**src/rtl/uart_tx_ctrl_if.sv**
```systemverilog
// Byte handshake between a requester and the UART transmitter.
interface uart_tx_ctrl_if;
   logic [7:0] din;
   logic       din_valid;
   logic       din_ready;

   // Requester side: offers bytes, observes ready.
   modport master (output din, output din_valid, input din_ready);
   // Transmitter side: consumes bytes, reports ready.
   modport slave  (input din, input din_valid, output din_ready);
endinterface

```
**src/rtl/uart_tx_ctrl.sv**
```systemverilog
// UART transmitter: 8 data bits, no parity, 1 or 2 stop bits, LSB first.
module uart_tx_ctrl #(
   parameter int unsigned CLKS_PER_BIT = 16,
   parameter int unsigned STOP_BITS    = 1
) (
   input  logic            clk,
   input  logic            rst_n,
   input  logic            en,
   uart_tx_ctrl_if.slave   bus,
   output logic            tx,
   output logic            busy,
   output logic            done
);

   localparam int unsigned CNT_W = (CLKS_PER_BIT > 1) ? $clog2(CLKS_PER_BIT) : 1;

   typedef enum logic [1:0] {
      IDLE  = 2'd0,
      START = 2'd1,
      DATA  = 2'd2,
      STOP  = 2'd3
   } state_t;

   state_t           state;
   logic [CNT_W-1:0] cnt;
   logic [2:0]       idx;
   logic             stop_cnt;
   logic [7:0]       shift_reg;
   logic             bit_end;
   logic             accept;

   // Handshake and bit-period decode.
   assign bus.din_ready = (state == IDLE) && en;
   assign accept        = bus.din_valid && bus.din_ready;
   assign bit_end       = (cnt == CNT_W'(CLKS_PER_BIT - 1));
   assign busy          = (state != IDLE);

   // Frame sequencer; everything freezes while en is low, and done only survives one enabled cycle.
   always_ff @(posedge clk or negedge rst_n) begin
      if (!rst_n) begin
         state     <= IDLE;
         cnt       <= '0;
         idx       <= '0;
         stop_cnt  <= 1'b0;
         shift_reg <= '0;
         tx        <= 1'b1;
         done      <= 1'b0;
      end else if (en) begin
         done <= 1'b0;
         case (state)
            IDLE: begin
               if (accept) begin
                  shift_reg <= bus.din;
                  cnt       <= '0;
                  idx       <= '0;
                  stop_cnt  <= 1'b0;
                  tx        <= 1'b0;
                  state     <= START;
               end
            end
            START: begin
               if (bit_end) begin
                  cnt   <= '0;
                  idx   <= '0;
                  tx    <= shift_reg[0];
                  state <= DATA;
               end else begin
                  cnt <= cnt + CNT_W'(1);
               end
            end
            DATA: begin
               if (bit_end) begin
                  cnt       <= '0;
                  shift_reg <= {1'b0, shift_reg[7:1]};
                  idx       <= idx + 3'd1;
                  if (idx == 3'd7) begin
                     tx    <= 1'b1;
                     state <= STOP;
                  end else begin
                     tx <= shift_reg[1];
                  end
               end else begin
                  cnt <= cnt + CNT_W'(1);
               end
            end
            STOP: begin
               if (bit_end) begin
                  cnt <= '0;
                  if (stop_cnt == 1'(STOP_BITS - 1)) begin
                     stop_cnt <= 1'b0;
                     done     <= 1'b1;
                     state    <= IDLE;
                  end else begin
                     stop_cnt <= 1'b1;
                  end
               end else begin
                  cnt <= cnt + CNT_W'(1);
               end
            end
            default: state <= IDLE;
         endcase
      end else begin
         done <= 1'b0;
      end
   end

endmodule

```
**src/flat_wrapper.sv**
```systemverilog
// flat-port wrapper written by rule: the top's interface ports become plain ports
module uart_tx_ctrl_flat 
#(
   parameter int unsigned CLKS_PER_BIT = 16,
   parameter int unsigned STOP_BITS    = 1
)
  (clk, rst_n, en, tx, busy, done, bus_din, bus_din_valid, bus_din_ready);
  uart_tx_ctrl_if bus_i ();
  input  logic clk;
  input  logic rst_n;
  input  logic en;
  output logic tx;
  output logic busy;
  output logic done;
  input wire logic [$bits(bus_i.din)-1:0] bus_din;
  input wire logic [$bits(bus_i.din_valid)-1:0] bus_din_valid;
  output wire logic [$bits(bus_i.din_ready)-1:0] bus_din_ready;
  assign bus_i.din = bus_din;
  assign bus_i.din_valid = bus_din_valid;
  assign bus_din_ready = bus_i.din_ready;
  uart_tx_ctrl #(.CLKS_PER_BIT(CLKS_PER_BIT), .STOP_BITS(STOP_BITS)) u_core (.clk(clk), .rst_n(rst_n), .en(en), .bus(bus_i), .tx(tx), .busy(busy), .done(done));
endmodule
```
**config.mk**
```make
export PLATFORM = asap7
export DESIGN_NAME = uart_tx_ctrl_flat
export DESIGN_NICKNAME = d
export VERILOG_FILES = /design/src/rtl/uart_tx_ctrl_if.sv /design/src/rtl/uart_tx_ctrl.sv /design/src/flat_wrapper.sv
export SDC_FILE = /design/constraint.sdc
export NUM_CORES = 1
export LEC_CHECK = 0
export BUFFER_PORTS_ARGS = -buffer_cell BUFx3_ASAP7_75t_R
export CAP_MARGIN = 20
export CORE_AREA = 1.5 1.5 6.9 7.1
export CORNER = BC
export CTS_CLUSTER_DIAMETER = 10
export DETAILED_ROUTE_END_ITERATION = 8
export DIE_AREA = 0 0 8.4 8.6
export PLACE_DENSITY = 0.8
export SLEW_MARGIN = 10
export SYNTH_ARGS = -nofsm -noshare
export SYNTH_HDL_FRONTEND = slang
export SYNTH_SLANG_ARGS = --single-unit
```
**constraint.sdc**
```tcl
# times in ps, capacitances in fF
create_clock -name clk -period 240 [get_ports clk]
set_input_delay 36 -clock clk [delete_from_list [all_inputs] [get_ports clk]]
set_output_delay 36 -clock clk [all_outputs]
set_load 1 [all_outputs]
```
# Word-level counts from Yosys, hierarchy flattened
# Index checks and enable logic that the tools add are counted.
# W data, S select, Z words.
dict set report classes {
  eq_ne 11
  muxes 29
  addsub 2
  reduce_logical 13
}
# op n
set ops {}
lappend ops {{$mux W8} 2}
lappend ops {{$pmux W8 S2} 1}
lappend ops {{$mux W2} 6}
lappend ops {{$mux W1} 10}
lappend ops {{$ne A2 B1 Y1 const B} 5}
lappend ops {{$mux W3} 3}
lappend ops {{$pmux W3 S3} 1}
lappend ops {{$mux W4} 2}
lappend ops {{$pmux W2 S4} 1}
lappend ops {{$pmux W4 S2} 1}
lappend ops {{$reduce_and A4 Y1} 2}
lappend ops {{$reduce_and A7 Y1} 1}
lappend ops {{$reduce_bool A2 Y1} 3}
lappend ops {{$reduce_and A5 Y1} 1}
lappend ops {{$add A4 B1 Y4 const B} 1}
lappend ops {{$eq A2 B2 Y1 const B} 2}
lappend ops {{$eq A4 B4 Y1 const B} 1}
lappend ops {{$add A3 B1 Y3 const B} 1}
lappend ops {{$eq A3 B3 Y1 const B} 1}
lappend ops {{$pmux W1 S3} 1}
lappend ops {{$reduce_bool A3 Y1} 1}
lappend ops {{$reduce_or A3 Y1} 1}
lappend ops {{$eq A2 B1 Y1 const B} 1}
lappend ops {{$logic_and A1 B1 Y1} 2}
lappend ops {{4 further kinds} 4}
dict set report word_totals {
  output_inout_bits 4
  reg_bits 20
}

# Depth between registers and ports, before layout
# Gate-level depths: netlist of the first run.
dict set report logic_depth {
  word_depth 5
  ltp_mapped 5
}

# Worst setup path after synthesis of the first run
# OpenSTA, ideal clock, no wires.
dict set report synth_path {
  path_type {register -> register}
  from {register u_core.cnt[0]}
  to {register u_core.idx[2]}
  setup_ps 14.6
  arrival_ps 146.1
  t_required_ps 225.4
  synth_period_minus_slack_ps 160.7
  slack_ps 79.3
  n_path_buf 0
  stages_incl_launch_ff 5
  path_cell_list {DFFASRHQNx1 -> OR4x1 -> NAND2x2 -> AND5x1 -> AO21x2}
}
dict set report synth_via {
  elab_chain_len 3
  word_cells_on_any_way 4
}
# item line_no
set synth_rtl {}
lappend synth_rtl {{from (decl)} uart_tx_ctrl.sv:25} ;# logic [CNT_W-1:0] cnt;
lappend synth_rtl {{from (signal assigned)} uart_tx_ctrl.sv:68} ;# cnt <= cnt + CNT_W'(1);
lappend synth_rtl {{from (signal assigned)} uart_tx_ctrl.sv:83} ;# cnt <= cnt + CNT_W'(1);
lappend synth_rtl {{from (signal assigned)} uart_tx_ctrl.sv:97} ;# cnt <= cnt + CNT_W'(1);
lappend synth_rtl {{$eq A4 B4 Y1 *} uart_tx_ctrl.sv:35} ;# assign bit_end = (cnt == CNT_W'(CLKS_PER_BIT - 1));
lappend synth_rtl {{$ne A2 B1 Y1 (no source line)} --}
lappend synth_rtl {{$reduce_and A5 Y1 (no source line) *} --}
lappend synth_rtl {{to (signal assigned)} uart_tx_ctrl.sv:75} ;# idx <= idx + 3'd1;
lappend synth_rtl {{to (decl)} uart_tx_ctrl.sv:26} ;# logic [2:0] idx;
# Every way passes the cells marked *; elsewhere a longest branch is shown, timed or not.
# A chain may end at the register's enable or synchronous reset.

# Worst setup path in the final report of the first run
dict set report layout_path {
  from {register u_core.state[1]}
  to {output busy}
}
dict set report layout_via {
  elab_chain_len 1
}
# item line_no
set layout_rtl {}
lappend layout_rtl {{from (decl)} uart_tx_ctrl.sv:24} ;# state_t state;
lappend layout_rtl {{from (signal assigned)} uart_tx_ctrl.sv:41} ;# state <= IDLE;
lappend layout_rtl {{from (signal assigned)} uart_tx_ctrl.sv:58} ;# state <= START;
lappend layout_rtl {{from (signal assigned)} uart_tx_ctrl.sv:66} ;# state <= DATA;
lappend layout_rtl {{$reduce_bool A2 Y1} uart_tx_ctrl.sv:36} ;# assign busy = (state != IDLE);
lappend layout_rtl {{to (decl)} flat_wrapper.sv:13} ;# output logic busy;
# No other way between the ends.

==> results of run 1 <==
-- cell usage in the layout (no fill, tap or decap), drive strengths merged --
cell type	netlist	routed
OR5	1	1
OA21	4	4
AND5	3	3
AND2	2	2
OR4	2	2
AND3	5	5
XNOR2	1	1
AO22	1	1
OAI21	2	2
OR3	10	10
NOR2	3	3
NAND2	9	9
NOR3	1	1
OAI22	1	1
AND4	1	1
INV	19	19
OA211	7	7
AOI21	8	8
AO21	11	11
BUF	5	20
DFFASRHQN	19	19
TIEHI	1	19
AOI211	1	1
-- synthesized netlist by cell type --
library cell / instances / area share (%)
AND2x2: 2 / 1.1
AND3x1: 5 / 2.7
AND4x1: 1 / 0.62
AND5x1: 2 / 1.4
AND5x2: 1 / 1.8
AO21x1: 9 / 4.8
AO21x2: 2 / 1.2
AO22x1: 1 / 0.80
AOI211x1: 1 / 1.1
AOI21x1: 8 / 5.7
BUFx2: 2 / 0.89
BUFx3: 1 / 0.53
BUFx6f: 2 / 1.8
DFFASRHQNx1: 19 / 44
INVx1: 18 / 4.8
INVx2: 1 / 0.36
NAND2x1: 7 / 3.7
NAND2x2: 2 / 1.8
NOR2x1: 3 / 1.6
NOR3x1: 1 / 0.98
OA211x2: 7 / 5.0
OA21x2: 4 / 2.5
OAI21x1: 2 / 1.4
OAI22x1: 1 / 0.89
OR3x1: 10 / 5.3
OR4x1: 2 / 1.2
OR5x1: 1 / 0.71
TIEHIx1: 1 / 0.27
XNOR2x2: 1 / 0.98
-- metal layers --
metal	vias up	global-route usage (%)	wire [um]
M7	-	0	0
M4	12	2.04	35
M5	0	2.23	9
M1	451	-	-
M2	667	11.5	100
M3	78	10.9	154
M6	0	0	0
-- metrics by stage --
| stage | setup WS [ps] | hold WS, ps | area [um2] | total power [uW] |
|---|---|---|---|---|
| global route | 27.9 | 0.0391 | 19.5 | 583 |
| detailed placement | 51.6 | 39.6 | 19.2 | 507 |
| CTS | 33.6 | 1.47 | 19.5 | 564 |
| finish | 34.8 | 0.584 | 19.5 | 562 |
| global placement | 55.1 | 38.9 | 19.2 | 499 |
| floorplan | 79.3 | 10.2 | 17.2 | 470 |
-- worst register-to-register path: stages, from the launching register on --
cell and delay (ps):
DFFASRHQNx1 80, OR5x1 44, AO21x1 38, AOI21x1 16
-- power groups by stage --
| stage | logic, uW | registers, uW | clock network, uW |
|---|---|---|---|
| after floorplan | 243 | 227 | 0 |
| after global placement | 246 | 253 | 0 |
| after detailed placement | 251 | 256 | 0 |
| after CTS | 252 | 252 | 60.2 |
| after global routing | 264 | 256 | 62.8 |
| final | 251 | 252 | 59.8 |
-- cell families (layout without fill, tap and decap cells) --
| kind of cell | count (synthesis) | count (layout) | share of synthesized area [%] |
|---|---|---|---|
| buffers and inverters | 24 | 39 | 8.37 |
| DFF | 19 | 19 | 44.0 |
| and+or+nand+nor | 37 | 37 | 23.0 |
| other | 1 | 19 | 0.267 |
| xor gates and xnor gates | 1 | 1 | 0.980 |
| AOI/OAI and AO/OA | 35 | 35 | 23.4 |
-- final cells by class --
cell class / count / area (um2) / area share [%]
clock buffers: 4 / 0.292 / 1.50
flip-flops and latches: 19 / 7.20 / 36.9
repair buffers: 16 / 1.40 / 7.18
multi-input cells: 73 / 7.76 / 39.8
tie cells: 19 / 0.831 / 4.26
well taps: 40 / 1.17 / 5.98
inverters: 19 / 0.846 / 4.34
-- final timing paths --
| check | to | start |
|---|---|---|
| max in group asynchronous | u_core.tx$_DFFE_PN1P_ | rst_n |
| worst max-delay path | busy | u_core.state[1]$_DFFE_PN0P_ |
| min in group clk | u_core.cnt[0]$_DFFE_PN0P_ | bus_din_valid |
| worst min-delay path | u_core.idx[2]$_DFFE_PN0P_ | rst_n |
| worst min register to register | u_core.shift_reg[6]$_DFFE_PN0P_ | u_core.shift_reg[6]$_DFFE_PN0P_ |
| worst max register to register | u_core.shift_reg[5]$_DFFE_PN0P_ | u_core.state[1]$_DFFE_PN0P_ |
==> qor.yml, run 1 <==
worst_setup_path:
  path_cells: "NAND2x2 -> BUFx3"
  required_ps: 204
  rrSetupSlack_ps: 49
  r2r_cells: 3
  path_max_fanout: 14
  setup.worst_path.start_class: "flip-flop"
  cp.arrival_ps: 169
  path_delay_family: "flip-flops"
  endpoint_kind: "primary output"
  slowest_stage: "DFFASRHQNx1"
  critPathBufInv: 1
  cpPeakStageDelay_ps: 80
  cp.depth: 2
  crit_type: "reg -> out"
synthesis:
  synth-seq-cells: 19
  syn-cell-area_um2: 16.4
  synth.distinct_cells: 29
  synth_cells: 117
  postSynthAreaPerCell_um2: 0.140
  seq_area_frac_synth_pct: 44.0
  yosys_warnings: 1
status:
  outcome: "finished, final reports clean"
routing:
  ant_nets: 0
  vias: 1208
  drcViolationCount: 0
  wl_per_cell_um: 1.57
  vias_per_cell: 6.36
  drtPass1Iterations: 2
  drt_wl_total_um: 299
  drt_first_iter_violations: 51
sta:
  tightest_slew_ps: 85.4
  setup_violations: 0
  finalHoldViolations: 0
  finalSetupTns_ps: 0
  rsz0062_at_grt: "no"
  max_slew_margin_pct: 73.3
  skew_ps: 2.56
  period_share_pct: 85.5
  finalMaxSlewViolations: 0
  fin_crit_ps: 205
  max_freq_mhz: 4870
clocking:
  cts.sinks: 19
  ctsResizeCount: 0
  cts_max_level: 1
  path_clk_slew_ps: 24
  root_buffer: "BUFx2"
  cts_setup_buffers: 0
  insertion_delay_ps: 34
  clockBufferDepth: 2
  cts_buffers: 3
  cts_tree: "done"
  holdBufCountCts: 0
power_and_ir_drop:
  p_seq_share_pct: 44.7
  ir_worst_vdd_mv: 13.7
  p_switching_uw: 230
  p_leak_uw: 0.00906
  swShare_pct: 41.0
  power_density_nw_per_um2: 28900
  p_clk_share_pct: 10.6
  p_int_uw: 332
  combinationalPowerShare_pct: 44.6
place:
  dp_hpwl_um: 230
  portBuffers: 15
  place_inst: 186
  gp_congestion: 0.493
floorplan:
  die_area_um2: 72.2
  die_h_um: 8.60
  num_rows: 20
  initial_core_util_pct: 56.7
  core-area_um2: 28.9
  chipWidth_um: 8.40
  ios: 16
layout:
  fin_nets: 163
  utilization_pct: 67.5
  area_growth_pct: 19.1
  largest_register_ffs: 8
  diodes: 0
  fill_cells: 163
  drive_gt1_share_pct: 26.7
  finalNonFillerCells: 190
global_route:
  grt_pass1_vias: 1193
  grtUsageTotal_pct: 5.48
  grt_pass1_wl_um: 519
  grt_max_degree: 20
  grt-ovfl-total: 0
job:
  maxCapViolCount: 0
hold_path:
  hold_path_class: "in -> async"
(Power assumes the default switching activity.)
==> run 2, diff against run 1 <==
--- a/config.mk
+++ b/config.mk
@@ -7,12 +7,12 @@
 export LEC_CHECK = 0
 export BUFFER_PORTS_ARGS = -buffer_cell BUFx3_ASAP7_75t_R
 export CAP_MARGIN = 20
-export CORE_AREA = 1.5 1.5 6.9 7.1
+export CORE_AREA = 1.5 1.5 7.9 6.2
 export CORNER = BC
 export CTS_CLUSTER_DIAMETER = 10
 export DETAILED_ROUTE_END_ITERATION = 8
-export DIE_AREA = 0 0 8.4 8.6
-export PLACE_DENSITY = 0.8
+export DIE_AREA = 0 0 9.4 7.7
+export PLACE_DENSITY = 0.81
 export SLEW_MARGIN = 10
 export SYNTH_ARGS = -nofsm -noshare
 export SYNTH_HDL_FRONTEND = slang
==> run 2 against run 1 <==
Net effect:
- die area is 0.19% higher
- design area is 0.37% lower
- sequential share of layout area is 0.14 points higher
- register-to-register slack better by 5 ps
- maximum frequency is 2.0% higher
- largest power group is now combinational logic
- cell count is 4.2% lower
- total power is 4.6% higher
==> qor.yml, run 2 (synthesized netlist as in run 1, its figures left out) <==
job:
  maxCapViolCount: 0  # unchanged
status:
  outcome: "finished, final reports clean"
worst_setup_path:
  slowest_stage: "DFFASRHQNx1"
  rrSetupSlack_ps: 54  # +5 ps
  endpoint_kind: "primary output"
  path_max_fanout: 11  # -3
  setup.worst_path.start_class: "flip-flop"
  cp-startpoint: "u_core.state[0]$_DFFE_PN0P_"
  path_cells: "NAND2x2 -> BUFx3"
  critPathBufInv: 1  # unchanged
  crit_type: "reg -> out"
  path_delay_family: "flip-flops"
  r2r-start: "u_core.state[0]$_DFFE_PN0P_"
  required_ps: 204  # about the same
  cpPeakStageDelay_ps: 74  # -5 ps
  cp.arrival_ps: 165  # -4 ps
sta:
  fin_hold_ws_ps: 0.384  # -0.200 ps
  finalMaxSlewViolations: 0  # unchanged
  finalHoldViolations: 0  # unchanged
  fin_crit_ps: 201  # -3.98 ps
  period_share_pct: 83.9  # -1.7 points
  max_slew_margin_pct: 76.3  # +3.0 points
  tightest_slew_ps: 75.9  # -9.56 ps
  worst_slack_ps: 38.7  # +3.98 ps
  setup_violations: 0  # unchanged
  rsz0062_at_grt: "no"
  max_freq_mhz: 4970  # +2.0%
  finalSetupTns_ps: 0  # unchanged
  skew_ps: 2.33  # -0.223 ps
place:
  gp_congestion: 0.471  # -4.4%
  portBuffers: 15  # unchanged
  dp_hpwl_um: 239  # +4.0%
  place_inst: 178  # -4.3%
  post-place-ws_ps: 58.8  # +7.27 ps
clocking:
  insertion_delay_ps: 34  # about the same
  cts_max_level: 1  # unchanged
  path_clk_slew_ps: 24  # about the same
  holdBufCountCts: 0  # unchanged
  cts_tree: "done"
  cts.sinks: 19  # unchanged
  cts_buffers: 3  # unchanged
  cts_setup_buffers: 0  # unchanged
  root_buffer: "BUFx2"
  ctsResizeCount: 0  # unchanged
  clockBufferDepth: 2  # unchanged
floorplan:
  die_h_um: 7.70  # -10%
  chipWidth_um: 9.40  # +12%
  die_area_um2: 72.4  # +0.19%
  core-area_um2: 27.5  # -4.6%
  ios: 16  # unchanged
  initial_core_util_pct: 59.5  # +2.8 points
  num_rows: 16  # -20%
routing:
  drtPass1Iterations: 3  # +1
  wl_m2_um: 107  # +7.0%
  vias_per_cell: 6.55  # +3.1%
  drt_first_iter_violations: 15  # -71%
  vias: 1193  # -1.2%
  dr_wl_m4_um: 38  # +8.6%
  drt_wl_total_um: 311  # +4.0%
  m3_length_um: 152  # -1.3%
  ant_nets: 0  # unchanged
  wl_per_cell_um: 1.71  # +8.6%
  drcViolationCount: 0  # unchanged
layout:
  fin_nets: 163  # unchanged
  area_growth_pct: 18.6
  diodes: 0  # unchanged
  drive_gt1_share_pct: 26.7  # unchanged
  finalNonFillerCells: 182  # -4.2%
  layout_common_cells: "DFFASRHQNx1 (19), TIEHIx1 (19), INVx1 (18)"
  largest_register_ffs: 8  # unchanged
power_and_ir_drop:
  power_uw: 588  # +4.6%
  ir_worst_vdd_mv: 5.71  # -58%
  power_density_nw_per_um2: 30300  # +5.0%
  p_leak_uw: 0.00925  # +2.0%
global_route:
  grtUsageTotal_pct: 5.64  # +0.17 points
  grt_pass1_vias: 1101  # -7.7%
  grt_max_degree: 20  # unchanged
  grt_pass1_wl_um: 514  # -0.96%
  grt-ovfl-total: 0  # unchanged
hold_path:
  hold_path_class: "in -> async"
[run 2: final timing paths]
kind,endpoint,depth (start not counted)
setup / recovery,busy,2
hold / removal,u_core.state[0]$_DFFE_PN0P_,1
setup reg to reg,u_core.shift_reg[3]$_DFFE_PN0P_,4
hold reg to reg,u_core.shift_reg[6]$_DFFE_PN0P_,1
max in group asynchronous,u_core.tx$_DFFE_PN1P_,1
min in group clk,u_core.shift_reg[4]$_DFFE_PN0P_,4
[run 2: report_power, final]
| part | internal, uW | total (uW) | switching, uW |
|---|---|---|---|
| Clock | 45.1 | 83.5 | 38.5 |
| Sequential | 183 | 250 | 67.1 |
| Combinational | 127 | 255 | 128 |
| Total | 355 | 588 | 234 |
[run 2: cell type report]
type                    instances  area [um2]
well taps                      32       0.933
flip-flops and latches         19        7.20
fillers                       147        8.11
repair buffers                 16        1.40
multi-input cells              73        7.76
tie cells                      19       0.831
clock buffers                   4       0.452
inverters                      19       0.846
[run 2: metal layers]
metal	share of wire, %	GRT usage, %	vias up
M7	0	0	-
M4	12	2.44	13
M2	34	11.3	655
M6	0	0	0
M1	-	-	451
M5	4.2	1.97	0
M3	49	11.7	74
[run 2: worst register-to-register path, delay by kind of cell, from the launching register on]
family           cells  stage delay, ps
flip-flops           1              74
AND/OR/NAND/NOR      1              33
AO/OA/AOI/OAI        3              66
[run 2: per-stage QoR]
step / instance area (um2) / utilization (%)
floorplan: 17.2 / -
global placement: 19.0 / 68.9
detailed placement: 19.0 / 68.9
CTS: 19.4 / 70.6
global route: 19.4 / 70.6
finish: 19.4 / 70.6
==> run 3, diff against run 2 <==
--- a/config.mk
+++ b/config.mk
@@ -7,12 +7,12 @@
 export LEC_CHECK = 0
 export BUFFER_PORTS_ARGS = -buffer_cell BUFx3_ASAP7_75t_R
 export CAP_MARGIN = 20
-export CORE_AREA = 1.5 1.5 7.9 6.2
+export CORE_AREA = 1.5 1.5 8.4 6.6
 export CORNER = BC
 export CTS_CLUSTER_DIAMETER = 10
 export DETAILED_ROUTE_END_ITERATION = 8
-export DIE_AREA = 0 0 9.4 7.7
-export PLACE_DENSITY = 0.81
+export DIE_AREA = 0 0 9.9 8.1
+export PLACE_DENSITY = 0.74
 export SLEW_MARGIN = 10
 export SYNTH_ARGS = -nofsm -noshare
 export SYNTH_HDL_FRONTEND = slang
==> constraint.sdc (replaced) <==
# times in ps, capacitances in fF
create_clock -name clk -period 170 [get_ports clk]
set_input_delay 25.5 -clock clk [delete_from_list [all_inputs] [get_ports clk]]
set_output_delay 25.5 -clock clk [all_outputs]
set_load 1 [all_outputs]
==> run 3 against run 2 <==
Net effect:
- critical path depth rose by 2
- count of clock-buffer cells in the layout did not move
- non-clock buffer count rose by 14
- combinational power rose by 96%
- largest power group unchanged
- highest routed layer unchanged
==> qor.yml, run 3 (synthesized netlist as in run 1, its figures left out) <==
layout:
  diodes: 0  # unchanged
  area_growth_pct: 27.3
  final_area_um2: 20.8  # +7.3%
  drive_gt1_share_pct: 33.5  # +6.9 points
  fill_cells: 187  # +27%
  fin_nets: 177  # +8.6%
  layout_common_cells: "BUFx3 (25), DFFASRHQNx1 (19), TIEHIx1 (19)"
  largest_register_ffs: 8  # unchanged
  final_common_cell: "BUFx3"
  finalNonFillerCells: 200  # +9.9%
routing:
  wl_per_cell_um: 1.60  # -6.7%
  dr_wl_m4_um: 22  # -42%
  ant_nets: 0  # unchanged
  drt_wl_total_um: 319  # +2.6%
  wl_m2_um: 122  # +14%
  drt_first_iter_violations: 29  # +14
  drtPass1Iterations: 4  # +1
  drcViolationCount: 0  # unchanged
  vias_per_cell: 6.34  # -3.3%
  m3_length_um: 160  # +5.3%
  vias: 1268  # +6.3%
worst_setup_path:
  cp.arrival_ps: 188  # +22 ps
  r2r-start: "u_core.state[1]$_DFFE_PN0P_"
  crit_type: "reg -> reg"
  cp-startpoint: "u_core.state[1]$_DFFE_PN0P_"
  cpPeakStageDelay_ps: 51  # -23 ps
  crit_end: "u_core.shift_reg[4]$_DFFE_PN0P_"
  required_ps: 191  # -13 ps
  path_cells: "BUFx3 -> OR5x1 -> AO21x2 -> AOI21x1"
  path_delay_family: "flip-flops"
  slowest_stage: "DFFASRHQNx1"
  critPathBufInv: 1  # unchanged
  r2r_cells: 4  # unchanged
  endpoint_kind: "flip-flop"
  path_max_fanout: 8  # -3
  rrSetupSlack_ps: 3  # -51 ps
  r2r-end: "u_core.shift_reg[4]$_DFFE_PN0P_"
  setup.worst_path.start_class: "flip-flop"
  cp.depth: 4  # +2
clocking:
  clockBufferDepth: 2  # unchanged
  cts_tree: "done"
  cts_buffers: 3  # unchanged
  cts_max_level: 1  # unchanged
  insertion_delay_ps: 34  # about the same
  path_clk_slew_ps: 24  # about the same
  root_buffer: "BUFx2"
  cts.sinks: 19  # unchanged
floorplan:
  ios: 16  # unchanged
  num_rows: 18  # +2
  core-area_um2: 33.3  # +21%
  initial_core_util_pct: 49.1  # -10 points
  die_h_um: 8.10  # +5.2%
  die_area_um2: 80.2  # +11%
  chipWidth_um: 9.90  # +5.3%
status:
  outcome: "finished, final reports clean"
sta:
  period_share_pct: 98.1
  tightest_slew_ps: 43.2  # -32.6 ps
  max_freq_mhz: 5990
  skew_ps: 2.66  # +0.329 ps
  finalHoldViolations: 0  # unchanged
  fin_crit_ps: 167
  max_slew_margin_pct: 86.5  # +10 points
  finalMaxSlewViolations: 0  # unchanged
  setup_violations: 0  # unchanged
global_route:
  grtUsageTotal_pct: 4.92  # -0.72 points
  grt_max_degree: 20  # unchanged
  grt_pass1_wl_um: 527  # +2.5%
  grt_pass1_vias: 1146  # +4.1%
  grt-ovfl-total: 0  # unchanged
power_and_ir_drop:
  p_int_uw: 552  # +56%
  swShare_pct: 38.6  # -1.2 points
  p_seq_share_pct: 35.1  # -7.3 points
  power_density_nw_per_um2: 43200  # +42%
  p_switching_uw: 347  # +48%
  p_clk_share_pct: 9.3  # -4.9 points
  p_leak_uw: 0.0105  # +14%
  combinationalPowerShare_pct: 55.6  # +12 points
  ir_worst_vdd_mv: 9.23  # +62%
place:
  portBuffers: 15  # unchanged
  dp_hpwl_um: 237  # -0.96%
  place_inst: 189  # +6.2%
  place_area_um2: 19.7  # +3.8%
  gp_congestion: 0.465  # -1.3%
job:
  maxCapViolCount: 0  # unchanged
hold_path:
  hold_path_class: "in -> async"
[run 3: how the worst min path moves through the flow]
stage	slack [ps]	end	depth (start not counted)	startpoint
after detailed placement	29	u_core.state[1]$_DFFE_PN0P_	1	rst_n
after floorplan	-0.3	u_core.tx$_DFFE_PN1P_	0	rst_n
after global routing	1	u_core.state[1]$_DFFE_PN0P_	2	rst_n
after CTS	3	u_core.state[1]$_DFFE_PN0P_	2	rst_n
after global placement	29	u_core.idx[1]$_DFFE_PN0P_	1	rst_n
final	2	u_core.state[1]$_DFFE_PN0P_	2	rst_n
[run 3: power by group through the flow]
| stage | logic (uW) | clock network (uW) | registers, uW |
|---|---|---|---|
| detailed placement | 425 | 0 | 332 |
| floorplan | 343 | 0 | 321 |
| global route | 519 | 90.3 | 320 |
| finish | 500 | 83.3 | 316 |
| CTS | 456 | 84.3 | 315 |
| global placement | 419 | 0 | 330 |
[run 3: layer usage]
layer  vias to the layer above  global-route usage (%)  part of all wire, %
M1                         479                       -                    -
M4                          15                    1.81                  6.9
M2                         713                    10.6                   38
M7                           -                       0                    0
M3                          61                    9.96                   50
M6                           0                       0                    0
M5                           0                    1.72                  4.1
[run 3: final cells by class]
class / count / area [um2] / share of cell area (%)
clock buffers: 4 / 0.292 / 1.40
tie cells: 19 / 0.831 / 3.99
flip-flops and latches: 19 / 7.20 / 34.6
inverters: 19 / 0.846 / 4.06
multi-input cells: 73 / 7.77 / 37.3
repair buffers: 30 / 2.84 / 13.6
well taps: 36 / 1.05 / 5.04
[run 3: what timing repair did]
action | 4_1_cts | 5_1_grt
endpoints found under the setup margin | 2 | 2
gates resized for setup | 1 | 2
hold buffers | 1 | 0
endpoints found under the hold margin | 19 | 0
cloned | 0 | 0
pin swaps | 0 | 2
setup buffers | 2 | 4
[run 3: stage by stage]
stage / utilization [%] / TNS [ps] / worst slack (ps) / total power (uW) / hold WS [ps]
3_5_place_dp: 59.1 / 0 / 3.29 / 757 / 29.1
5_1_grt: 62.5 / -4.61 / -1.23 / 929 / 1.29
6_report: 62.5 / 0 / 3.15 / 899 / 1.86
3_3_place_gp: 59.1 / 0 / 5.73 / 749 / 29.2
2_1_floorplan: - / 0 / 9.26 / 664 / -0.292
4_1_cts: 60.9 / 0 / 1.47 / 855 / 2.65
